[src/rtl/alu_ctrl_if.sv]
// Instruction and result channels between a sequencer client and alu_ctrl.
//   instr_*: valid/ready instruction channel (opcode, dst, source A/B regs)
//   res_*  : valid/ready result channel (data, dst, zero flag, error flag)
// master: issues instructions and consumes results; slave: the controller.
interface alu_ctrl_if;
    localparam int unsigned DATA_W = 4;
    localparam int unsigned ADDR_W = 2;
    localparam int unsigned OP_W   = 3;

    logic              instr_valid;
    logic              instr_ready;
    logic [OP_W-1:0]   instr_op;
    logic [ADDR_W-1:0] instr_dst;
    logic [ADDR_W-1:0] instr_sa;
    logic [ADDR_W-1:0] instr_sb;

    logic              res_valid;
    logic              res_ready;
    logic [DATA_W-1:0] res_data;
    logic [ADDR_W-1:0] res_dst;
    logic              res_zero;
    logic              res_err;

    modport master (
        output instr_valid, instr_op, instr_dst, instr_sa, instr_sb, res_ready,
        input  instr_ready, res_valid, res_data, res_dst, res_zero, res_err
    );

    modport slave (
        input  instr_valid, instr_op, instr_dst, instr_sa, instr_sb, res_ready,
        output instr_ready, res_valid, res_data, res_dst, res_zero, res_err
    );
endinterface

[src/rtl/alu_ctrl.sv]
// Sequencing front-end for the 4-bit combinational alu.
// Accepts register-to-register instructions, drives the ALU from registered
// operands, captures its result one cycle later, writes it back to a 4x4
// register file and returns it over the result channel.
// Ports:
//   clk, rst_n        : clock, asynchronous active-low reset
//   bus (slave)       : instruction / result handshake channels
//   ld_valid/addr/data: side load port into the register file (any state)
//   alu_oc/a/b        : registered drive to the alu
//   alu_f             : alu result
// Optional feature: define ALU_CTRL_DZ_GUARD_EN to force DIV by zero to 4'hF
// with res_err set; otherwise alu_f passes through and res_err stays 0.
module alu_ctrl #(
    parameter int unsigned DATA_W = 4,
    parameter int unsigned REGS   = 4
) (
    input  logic                     clk,
    input  logic                     rst_n,
    alu_ctrl_if.slave                bus,
    input  logic                     ld_valid,
    input  logic [$clog2(REGS)-1:0]  ld_addr,
    input  logic [DATA_W-1:0]        ld_data,
    output logic [2:0]               alu_oc,
    output logic [DATA_W-1:0]        alu_a,
    output logic [DATA_W-1:0]        alu_b,
    input  logic [DATA_W-1:0]        alu_f
);
    localparam int unsigned ADDR_W = $clog2(REGS);
    localparam int unsigned OP_W   = 3;

    typedef enum logic [1:0] {
        IDLE = 2'd0,
        EXEC = 2'd1,
        RESP = 2'd2
    } state_t;

    state_t state_q;
    state_t state_d;

    logic [DATA_W-1:0] rf [REGS];

    logic [OP_W-1:0]   alu_oc_q;
    logic [DATA_W-1:0] alu_a_q;
    logic [DATA_W-1:0] alu_b_q;
    logic [ADDR_W-1:0] dst_q;

    logic              res_valid_q;
    logic [DATA_W-1:0] res_data_q;
    logic [ADDR_W-1:0] res_dst_q;
    logic              res_zero_q;
    logic              res_err_q;

    logic              instr_ready_c;
    logic              accept_c;
    logic              capture_c;
    logic              res_hs_c;
    logic [DATA_W-1:0] wb_data_c;
    logic              wb_err_c;

    // State register
    always_ff @(posedge clk or negedge rst_n) begin
        if (!rst_n) begin
            state_q <= IDLE;
        end else begin
            state_q <= state_d;
        end
    end

    // Next-state logic
    always_comb begin
        state_d = state_q;
        case (state_q)
            IDLE:    if (bus.instr_valid) state_d = EXEC;
            EXEC:    state_d = RESP;
            RESP:    if (res_valid_q && bus.res_ready) state_d = IDLE;
            default: state_d = IDLE;
        endcase
    end

    // Handshake decode and write-back value (with optional divide-by-zero guard)
    always_comb begin
        instr_ready_c = rst_n && (state_q == IDLE);
        accept_c      = bus.instr_valid && instr_ready_c;
        capture_c     = (state_q == EXEC);
        res_hs_c      = res_valid_q && bus.res_ready;
`ifdef ALU_CTRL_DZ_GUARD_EN
        wb_data_c     = alu_f;
        wb_err_c      = 1'b0;
        if ((alu_oc_q == OP_W'(3)) && (alu_b_q == '0)) begin
            wb_data_c = '1;
            wb_err_c  = 1'b1;
        end
`else
        wb_data_c     = alu_f;
        wb_err_c      = 1'b0;
`endif
    end

    // Operand latch and result capture
    always_ff @(posedge clk or negedge rst_n) begin
        if (!rst_n) begin
            alu_oc_q    <= '0;
            alu_a_q     <= '0;
            alu_b_q     <= '0;
            dst_q       <= '0;
            res_valid_q <= 1'b0;
            res_data_q  <= '0;
            res_dst_q   <= '0;
            res_zero_q  <= 1'b0;
            res_err_q   <= 1'b0;
        end else begin
            if (accept_c) begin
                // Reads see the pre-edge rf, so a same-edge load is not visible here
                alu_oc_q <= bus.instr_op;
                alu_a_q  <= rf[bus.instr_sa];
                alu_b_q  <= rf[bus.instr_sb];
                dst_q    <= bus.instr_dst;
            end
            if (capture_c) begin
                res_valid_q <= 1'b1;
                res_data_q  <= wb_data_c;
                res_dst_q   <= dst_q;
                res_zero_q  <= (wb_data_c == '0);
                res_err_q   <= wb_err_c;
            end else if (res_hs_c) begin
                res_valid_q <= 1'b0;
            end
        end
    end

    // Register file: write-back is ordered after the load so it wins on a collision
    always_ff @(posedge clk or negedge rst_n) begin
        if (!rst_n) begin
            for (int i = 0; i < int'(REGS); i++) begin
                rf[i] <= '0;
            end
        end else begin
            if (ld_valid) begin
                rf[ld_addr] <= ld_data;
            end
            if (capture_c) begin
                rf[dst_q] <= wb_data_c;
            end
        end
    end

    assign bus.instr_ready = instr_ready_c;
    assign bus.res_valid   = res_valid_q;
    assign bus.res_data    = res_data_q;
    assign bus.res_dst     = res_dst_q;
    assign bus.res_zero    = res_zero_q;
    assign bus.res_err     = res_err_q;

    assign alu_oc = alu_oc_q;
    assign alu_a  = alu_a_q;
    assign alu_b  = alu_b_q;
endmodule

[src/flat_wrapper.sv]
// flat-port wrapper written by rule: the top's interface ports become plain ports
module alu_ctrl_flat 
#(
    parameter int unsigned DATA_W = 4,
    parameter int unsigned REGS   = 4
)
  (clk, rst_n, ld_valid, ld_addr, ld_data, alu_oc, alu_a, alu_b, alu_f, bus_instr_valid, bus_instr_op, bus_instr_dst, bus_instr_sa, bus_instr_sb, bus_res_ready, bus_instr_ready, bus_res_valid, bus_res_data, bus_res_dst, bus_res_zero, bus_res_err);
  alu_ctrl_if bus_i ();
  input  logic clk;
  input  logic rst_n;
  input  logic ld_valid;
  input  logic [$clog2(REGS)-1:0] ld_addr;
  input  logic [DATA_W-1:0] ld_data;
  output logic [2:0] alu_oc;
  output logic [DATA_W-1:0] alu_a;
  output logic [DATA_W-1:0] alu_b;
  input  logic [DATA_W-1:0] alu_f;
  input wire logic [$bits(bus_i.instr_valid)-1:0] bus_instr_valid;
  input wire logic [$bits(bus_i.instr_op)-1:0] bus_instr_op;
  input wire logic [$bits(bus_i.instr_dst)-1:0] bus_instr_dst;
  input wire logic [$bits(bus_i.instr_sa)-1:0] bus_instr_sa;
  input wire logic [$bits(bus_i.instr_sb)-1:0] bus_instr_sb;
  input wire logic [$bits(bus_i.res_ready)-1:0] bus_res_ready;
  output wire logic [$bits(bus_i.instr_ready)-1:0] bus_instr_ready;
  output wire logic [$bits(bus_i.res_valid)-1:0] bus_res_valid;
  output wire logic [$bits(bus_i.res_data)-1:0] bus_res_data;
  output wire logic [$bits(bus_i.res_dst)-1:0] bus_res_dst;
  output wire logic [$bits(bus_i.res_zero)-1:0] bus_res_zero;
  output wire logic [$bits(bus_i.res_err)-1:0] bus_res_err;
  assign bus_i.instr_valid = bus_instr_valid;
  assign bus_i.instr_op = bus_instr_op;
  assign bus_i.instr_dst = bus_instr_dst;
  assign bus_i.instr_sa = bus_instr_sa;
  assign bus_i.instr_sb = bus_instr_sb;
  assign bus_i.res_ready = bus_res_ready;
  assign bus_instr_ready = bus_i.instr_ready;
  assign bus_res_valid = bus_i.res_valid;
  assign bus_res_data = bus_i.res_data;
  assign bus_res_dst = bus_i.res_dst;
  assign bus_res_zero = bus_i.res_zero;
  assign bus_res_err = bus_i.res_err;
  alu_ctrl #(.DATA_W(DATA_W), .REGS(REGS)) u_core (.clk(clk), .rst_n(rst_n), .bus(bus_i), .ld_valid(ld_valid), .ld_addr(ld_addr), .ld_data(ld_data), .alu_oc(alu_oc), .alu_a(alu_a), .alu_b(alu_b), .alu_f(alu_f));
endmodule
[config.mk]
export PLATFORM = asap7
export DESIGN_NAME = alu_ctrl_flat
export DESIGN_NICKNAME = d
export VERILOG_FILES = /design/src/rtl/alu_ctrl_if.sv /design/src/rtl/alu_ctrl.sv /design/src/flat_wrapper.sv
export SDC_FILE = /design/constraint.sdc
export NUM_CORES = 1
export LEC_CHECK = 0
export BUFFER_PORTS_ARGS = -buffer_cell BUFx4_ASAP7_75t_R
export CORE_UTILIZATION = 40
export CORNER = BC
export DETAILED_ROUTE_END_ITERATION = 10
export PLACE_DENSITY = 0.67
export SYNTH_ARGS = -nofsm -noshare
export SYNTH_HDL_FRONTEND = slang
export SYNTH_SLANG_ARGS = --single-unit
[constraint.sdc]
# times in ps, capacitances in fF
create_clock -name clk -period 155 [get_ports clk]
set_clock_uncertainty 10 [all_clocks]
set_input_delay 0 -clock clk [delete_from_list [all_inputs] [get_ports clk]]
set_output_delay 0 -clock clk [all_outputs]
set_load 5 [all_outputs]
# Yosys cells after proc, flatten, opt, wreduce, memory -nomap -nowiden
# Index checks and enable logic that the tools add are counted.
dict set report totals {
  elab_cells 55
  reg_bits 39
  out_inout_bits 21
  inputBits 24
}
dict set report classes {
  muxes 19
  n_reduce_logical 9
  eq_ne 4
  n_lt_le_gt_ge 6
  n_bitwise 4
}
# operator n
set ops {}
lappend ops {{$bwmux W16} 2}
lappend ops {{$mux W16} 2}
lappend ops {{$mux W4} 6}
lappend ops {{$bmux W4 S2} 2}
lappend ops {{$demux W4 S2} 2}
lappend ops {{$ge A3 B3 Y1 const B} 4}
lappend ops {{$not A2 Y3} 4}
lappend ops {{$lt A3 B1 Y1 const B} 2}
lappend ops {{$pmux W2 S3} 1}
lappend ops {{$logic_and A1 B1 Y1} 5}
lappend ops {{$logic_not A4 Y1} 1}
lappend ops {{$mux W2} 2}
lappend ops {{$eq A2 B1 Y1 const B} 1}
lappend ops {{$eq A2 B2 Y1 const B} 1}
lappend ops {{$logic_not A2 Y1} 1}
lappend ops {{$mux W1} 2}
lappend ops {{$ne A2 B1 Y1 const B} 1}
lappend ops {{$ne A2 B2 Y1 const B} 1}
lappend ops {{$reduce_and A2 Y1} 1}
lappend ops {{$reduce_bool A2 Y1} 1}

# Depth between registers and ports, before layout
# Gate-level depths: netlist of run 1.
dict set report logic_depth {
  ltp_word 9
  depth_mapped 5
  ltp_nobuf 3
}

# Worst setup path after synthesis of run 1
# Ideal clock, no wire load.
dict set report synth_path {
  path_type {register to register}
  start {register u_core.state_q[0]}
  end {register u_core.rf[0] (netlist bit)}
  path_slack_ps -7.9
  setup_time_ps 14.7
  period_less_slack_ps 162.9
  required_ps 130.3
  n_path_buf 2
  arrival_ps 138.2
  path_stages_with_launch 6
  path_cell_list {DFFASRHQNx1 > BUFx3 > INVx2 > BUFx6f > AND4x1 > OA21x2}
}
dict set report synth_between {
  elab_chain_len 2
}
# element line
set synth_lines {}
lappend synth_lines {{start: declaration} alu_ctrl.sv:37} ;# state_t state_q;
lappend synth_lines {{start signal: assignment} alu_ctrl.sv:65} ;# state_q <= state_d;
lappend synth_lines {{$eq A2 B1 Y1} alu_ctrl.sv:84} ;# capture_c = (state_q == EXEC);
lappend synth_lines {{$mux W16} alu_ctrl.sv:141} ;# if (capture_c) begin
lappend synth_lines {{end signal: indexed assignment} alu_ctrl.sv:139} ;# rf[ld_addr] <= ld_data;
lappend synth_lines {{end signal: indexed assignment} alu_ctrl.sv:142} ;# rf[dst_q] <= wb_data_c;
lappend synth_lines {{end: declaration} alu_ctrl.sv:40} ;# logic [DATA_W-1:0] rf [REGS];
# No other way between the ends.
# A chain may end at the register's enable or synchronous reset.

# Worst setup path in the final report of run 1
dict set report layout_path {
  start {register u_core.state_q[0]}
  end {register u_core.rf[12] (netlist bit)}
}
# Same word-level chain as after synthesis.

==> metrics.cfg, run 1 <==
[routing]
drt_iter0_markers = 91
drc = 0
ant_nets = 0
num_vias = 3066
viasPerCell = 6.468
routedWlPerCell_um = 1.795
firstDrtPassIters = 4
routed_wl_um = 851

[floorplan]
fp-row-count = 35
start_util_pct = 41.26
dieArea_sq_um = 137.0
io_pins = 45
die_w_um = 11.71
fp.dieH_um = 11.71
coreArea_sq_um = 91.34

[finish]
fin_nets = 427
fillCellCount = 445
layout_common_cells = 62 x BUFx2, 42 x BUFx4, 41 x INVx1
n_antenna_cell = 0
multi_input_area_sq_um = 19.25
drive_gt1_share_pct = 51.73
final_common_cell = BUFx2
regArea_sq_um = 14.78
synthToLayoutAreaGrowth_pct = 35.86

[global_routing]
grt_max_degree = 40
grt_pass1_vias = 2758
m2_usage_pct = 17.71
grt_overflow = 0
grt_pass1_wl_um = 1327
busiest_layer = M2
track_usage_pct = 7.447
use_m4_pct = 2.058
m3_usage_pct = 14.56

[timing]
finalCritPeriodShare_pct = 106.6
grt_setup_unrepaired = true
max_freq_mhz = 6054
tightestPinTransition_ps = 128.4
setup_violations = 29
hold_slack_ps = 0.9823
max-slew-margin-rel_pct = 59.87
tns_ps = -123.9
fin_ws_ps = -10.17
hold_violations = 0
slew_violations = 0
min_period_ps = 165.2

[critical_path]
path_cells = BUFx3, BUFx6f, BUFx4f, OR5x1, OA31x2
worstSetupPathType = flip-flop to flip-flop
start_kind = flip-flop
path_buf_inv = 3
cp_slowest_stage_delay_ps = 48
crit_path_end_kind = flip-flop
critical_path.slowest_cell = DFFASRHQNx1
critical_path_arrival_ps = 193
path_delay_family = buffers and inverters
path_max_fanout = 17
required_ps = 183

[power]
leakagePower_uw = 0.02529
power_density_mw_per_mm2 = 46710
ir_worst_vdd_mv = 13.03

[clock_tree]
clockRootBuffer = BUFx2
cts_buffers = 5
clk-insertion-delay-late_ps = 40
cts.path.max_buffers = 2
cts_tree = done
h-tree-depth = 2
cts.sinks = 39
clk_pin_slew_ps = 29

[place]
place_congestion = 0.5264
numPortBuffers = 43
place_hpwl_um = 593.1

[synthesis]
yosys_register_bits = 39
synth_area_sq_um = 37.69
synthDistinctLibCells = 26
seq_area_frac_synth_pct = 39.23
syn_inst = 261
syn_avg_cell_area_sq_um = 0.1444
yosysWarnings = 1

[status]
status = complete, but fails checks
violations = negative setup slack

[run]
drv_cap = 0

[hold_path]
hold_path_class = input port to flip-flop

==> through the flow <==
stage                     cell area [sq um]  util, %  setup WS [ps]  total power (uW)  std cells
after floorplan                       39.41        -         -6.280              1785        299
after global placement                44.95    49.21          1.759              2079        401
after detailed placement              44.95    49.21        -0.2629              2090        401
after CTS                             50.61    55.40         -10.17              2373        472
after global routing                  51.21    56.06         -14.77              2472        474
final                                 51.21    56.06         -10.17              2392        474
==> state kept, by name (all words and copies together) (netlist names) <==
register and cells:
u_core.rf 16, u_core.bus.res_dst 2, u_core.bus.res_valid 1, u_core.alu_oc 3
u_core.alu_a 4, u_core.bus.res_data 4, u_core.dst_q 2, u_core.bus.res_zero 1
u_core.state_q 2, u_core.alu_b 4
==> synthesized netlist by cell type <==
cell	number	share of area, %
OR5x1	16	5.0
AND2x2	5	1.2
INVx3	1	0.19
OR2x2	8	1.9
OA31x2	28	16
AOI21x1	1	0.31
TIEHIx1	1	0.12
OA21x2	10	2.7
NAND2x2	2	0.77
BUFx2	13	2.5
AND3x4	1	0.54
TIELOx1	1	0.12
INVx2	3	0.46
AND4x2	1	0.31
AND3x1	6	1.4
OAI21x1	1	0.31
NAND2x1	17	3.9
BUFx3	8	1.9
NAND3x1	1	0.43
BUFx6f	3	1.2
AND4x1	20	5.4
DFFASRHQNx1	39	39
INVx1	41	4.8
AO21x1	16	3.7
OA211x2	17	5.3
OR4x1	1	0.27
==> repair_timing <==
action                                  4_1_cts  5_1_grt
gates resized for setup                      11       10
hold buffers                                 57        0
pin swaps                                     7       13
cloned                                        0        2
endpoints found under the hold margin        76        0
endpoints found under the setup margin       27       37
setup buffers                                 6        0
==> logic make-up (layout without fill, tap and decap cells) <==
logic type / after synthesis / after routing / synth area share, %
buffers and inverters: 69 / 172 / 10.95
flip-flops: 39 / 39 / 39.23
AO/OA/AOI/OAI: 73 / 73 / 28.55
other: 2 / 40 / 0.2321
AND/OR/NAND/NOR: 78 / 80 / 21.04
==> metal layers <==
layer | vias to the layer above | wire [um] | part of all wire (%)
M2 | 1671 | 340 | 40
M6 | 0 | 0 | 0
M1 | 1177 | - | -
M5 | 0 | 28 | 3.3
M7 | - | 0 | 0
M4 | 29 | 76 | 8.9
M3 | 189 | 405 | 48
==> cell type report <==
type | count | share of cell area (%)
clock inverters | 3 | 0.4556
tie cells | 40 | 3.417
inverters | 45 | 4.043
well taps | 70 | 3.986
multi-input cells | 153 | 37.59
flip-flops and latches | 39 | 28.87
repair buffers | 119 | 20.93
clock buffers | 5 | 0.7118
==> power by group <==
part           leakage, uW  internal (uW)  switching, uW
registers          0.00456            657            105
clock network     0.000381           55.5            136
logic               0.0203            752            686
total               0.0253           1460            927
==> worst min-delay path, stage by stage <==
cell and delay, ps:
BUFx2 10, BUFx4 19, OR4x1 13, AND3x1 18, AOI21x1 6
==> worst paths after layout <==
check	from	end	slack [ps]	depth (start not counted)
worst min register to register	u_core.bus.res_zero$_DFFE_PN0P_	u_core.bus.res_zero$_DFFE_PN0P_	30	1
worst max-delay path	u_core.state_q[0]$_DFFE_PN0P_	u_core.rf[12]$_DFF_PN0_	-10	5
worst max register to register	u_core.state_q[0]$_DFFE_PN0P_	u_core.rf[12]$_DFF_PN0_	-10	5
worst min-delay path	alu_f[3]	u_core.bus.res_zero$_DFFE_PN0P_	1	5
max in group asynchronous	rst_n	u_core.bus.res_data[1]$_DFFE_PN0P_	75	5
min in group asynchronous	rst_n	u_core.alu_oc[1]$_DFFE_PN0P_	25	5
No activity file was read; power rests on OpenSTA's default activity.
==> inputs of run 2 (changes only) <==
Settings changed: CELL_PAD_IN_SITES_DETAIL_PLACEMENT set to 1, CELL_PAD_IN_SITES_GLOBAL_PLACEMENT set to 1, CTS_CLUSTER_DIAMETER set to 30, PLACE_DENSITY 0.67 to 0.79.
==> metrics.cfg, run 2 (synthesis results as in run 1) <==
[floorplan]
dieArea_sq_um = 137.0  ; unchanged
fp-row-count = 35  ; unchanged
die_w_um = 11.71  ; unchanged
fp.dieH_um = 11.71  ; unchanged
coreArea_sq_um = 91.34  ; unchanged
io_pins = 45  ; unchanged
start_util_pct = 41.26  ; unchanged

[routing]
routed_wl_um = 1041  ; +22%
drc = 0  ; unchanged
firstDrtPassIters = 4  ; unchanged
viasPerCell = 6.700  ; +3.6%
ant_nets = 0  ; unchanged
drt_iter0_markers = 58  ; -36%
routedWlPerCell_um = 2.201  ; +23%
num_vias = 3169  ; +3.4%

[timing]
fin_ws_ps = -16.83  ; -6.662 ps
setup_violations = 26  ; -10%
slew_violations = 0  ; unchanged
hold_violations = 0  ; unchanged
min_period_ps = 171.8  ; +6.663 ps
tns_ps = -222.7  ; -98.79 ps
finalCritPeriodShare_pct = 110.9  ; +4.3 points
max-slew-margin-rel_pct = 60.88  ; +1.0 points
tightestPinTransition_ps = 125.2  ; -3.235 ps
grt_setup_unrepaired = true
max_freq_mhz = 5820  ; -3.9%

[clock_tree]
cts.sinks = 39  ; unchanged
cts.path.max_buffers = 2  ; unchanged
clk-insertion-delay-late_ps = 41  ; about the same
cts_tree = done
clk_pin_slew_ps = 29  ; about the same
cts_buffers = 5  ; unchanged
clockRootBuffer = BUFx2
h-tree-depth = 2  ; unchanged

[finish]
fillCellCount = 664  ; +49%
drive_gt1_share_pct = 51.36  ; -0.37 points
largest_reg_flops = 16  ; unchanged
fin_nets = 426  ; -0.23%
regMostFlops = u_core.rf
n_antenna_cell = 0  ; unchanged
final_cell_area_sq_um = 51.29  ; +0.17%
layout_common_cells = 60 x BUFx2, 42 x BUFx4, 41 x INVx1
final_common_cell = BUFx2
synthToLayoutAreaGrowth_pct = 36.09

[place]
place_hpwl_um = 652.2  ; +10%
postPlaceCellArea_sq_um = 44.78  ; -0.39%
numPortBuffers = 43  ; unchanged
place_congestion = 0.5541  ; +5.3%

[critical_path]
path_max_fanout = 5  ; -12
path_cells = BUFx3, BUFx6f, AND3x1, BUFx6f
path_common_cell = BUFx6f
required_ps = 145  ; -38 ps
critical_path.slowest_cell = DFFASRHQNx1
crit_path_end_kind = primary output
worstSetupPathType = flip-flop to primary output
start_kind = flip-flop
cp_slowest_stage_delay_ps = 48  ; about the same
critical_path_arrival_ps = 162  ; -31 ps

[power]
combPwrFrac_pct = 59.8  ; -0.3 points
ir_worst_vdd_mv = 11.56  ; -11%
power_density_mw_per_mm2 = 48610  ; +4.1%
clockPowerShare_pct = 9.3  ; +1.3 points
power.internal_uw = 1540  ; +5.2%
p_sw_share_pct = 38.23  ; -0.54 points
p_sw_uw = 953.1  ; +2.8%
power_frac_seq_pct = 30.9  ; -1.0 points
leakagePower_uw = 0.02554  ; +0.98%

[status]
status = complete, but fails checks
violations = negative setup slack

[global_routing]
m2_usage_pct = 19.99  ; +2.3 points
grt_max_degree = 40  ; unchanged
busiest_layer = M2
grt_pass1_wl_um = 1573  ; +19%
use_m4_pct = 2.352  ; +0.29 points
grt_pass1_vias = 3033  ; +10%
track_usage_pct = 9.114  ; +1.7 points
grt_overflow = 0  ; unchanged
m3_usage_pct = 19.91  ; +5.4 points

[run]
drv_cap = 0  ; unchanged

[hold_path]
hold_path_class = input port to flip-flop

run 2: path summary, 6_finish.rpt:
kind / endpoint / slack, ps / cells past startpoint / start
setup / recovery: bus_instr_ready / -17 / 4 / u_core.state_q[1]$_DFFE_PN0P_
hold / removal: u_core.bus.res_zero$_DFFE_PN0P_ / 2 / 5 / alu_f[1]
setup reg to reg: u_core.rf[10]$_DFF_PN0_ / -15 / 6 / u_core.state_q[0]$_DFFE_PN0P_
hold reg to reg: u_core.bus.res_zero$_DFFE_PN0P_ / 31 / 1 / u_core.bus.res_zero$_DFFE_PN0P_
max in group asynchronous: u_core.rf[15]$_DFF_PN0_ / 72 / 5 / rst_n
min in group asynchronous: u_core.alu_oc[0]$_DFFE_PN0P_ / 29 / 5 / rst_n
run 2: what timing repair did:
action / in CTS / in global routing
pin swaps: 16 / 19
setup buffers: 5 / 3
endpoints found under the hold margin: 76 / 6
resized for setup: 9 / 10
setup endpoints to repair: 26 / 38
cloned: 3 / 2
hold buffers: 51 / 2
run 2: final cells by class:
class	instances	area, sq um	area share, %
timing repair buffer	118	10.91	21.26
tie	40	1.750	3.411
clock inverter	1	0.08748	0.1706
clock buffer	7	0.6707	1.308
sequential	39	14.78	28.82
multi-input combinational	153	19.00	37.04
inverter	45	2.056	4.008
tap	70	2.041	3.980
run 2: critical path, delay by kind of cell, from the launching register on:
kind | cells | cell delay [ps]
simple gates | 1 | 20
buf+inv | 3 | 52
flops | 1 | 48
run 2: layer usage:
metal  part of all wire (%)  up-vias  routed length [um]
M7                        0        -                   0
M6                        0        0                   0
M5                      2.2        0                  23
M4                       11       23                 118
M3                       51      219                 536
M2                       35     1752                 364
M1                        -     1175                   -
run 2: per-stage QoR:
stage	hold slack [ps]	power, uW	instances	worst slack [ps]	utilization (%)
3_5_place_dp	3.099	2089	399	-0.8394	49.02
5_1_grt	0.9197	2567	473	-21.52	56.15
6_report	1.975	2493	473	-16.83	56.15
2_1_floorplan	-26.90	1785	299	-6.280	-
4_1_cts	0.2171	2414	466	-12.19	55.08
3_3_place_gp	2.898	2068	399	-0.3042	49.02
run 2: power groups by stage:
stage	registers, uW	clock network, uW	logic (uW)
4_1_cts	769	234	1410
3_3_place_gp	780	0	1290
2_1_floorplan	762	0	1020
3_5_place_dp	785	0	1300
6_report	770	232	1490
5_1_grt	782	243	1540
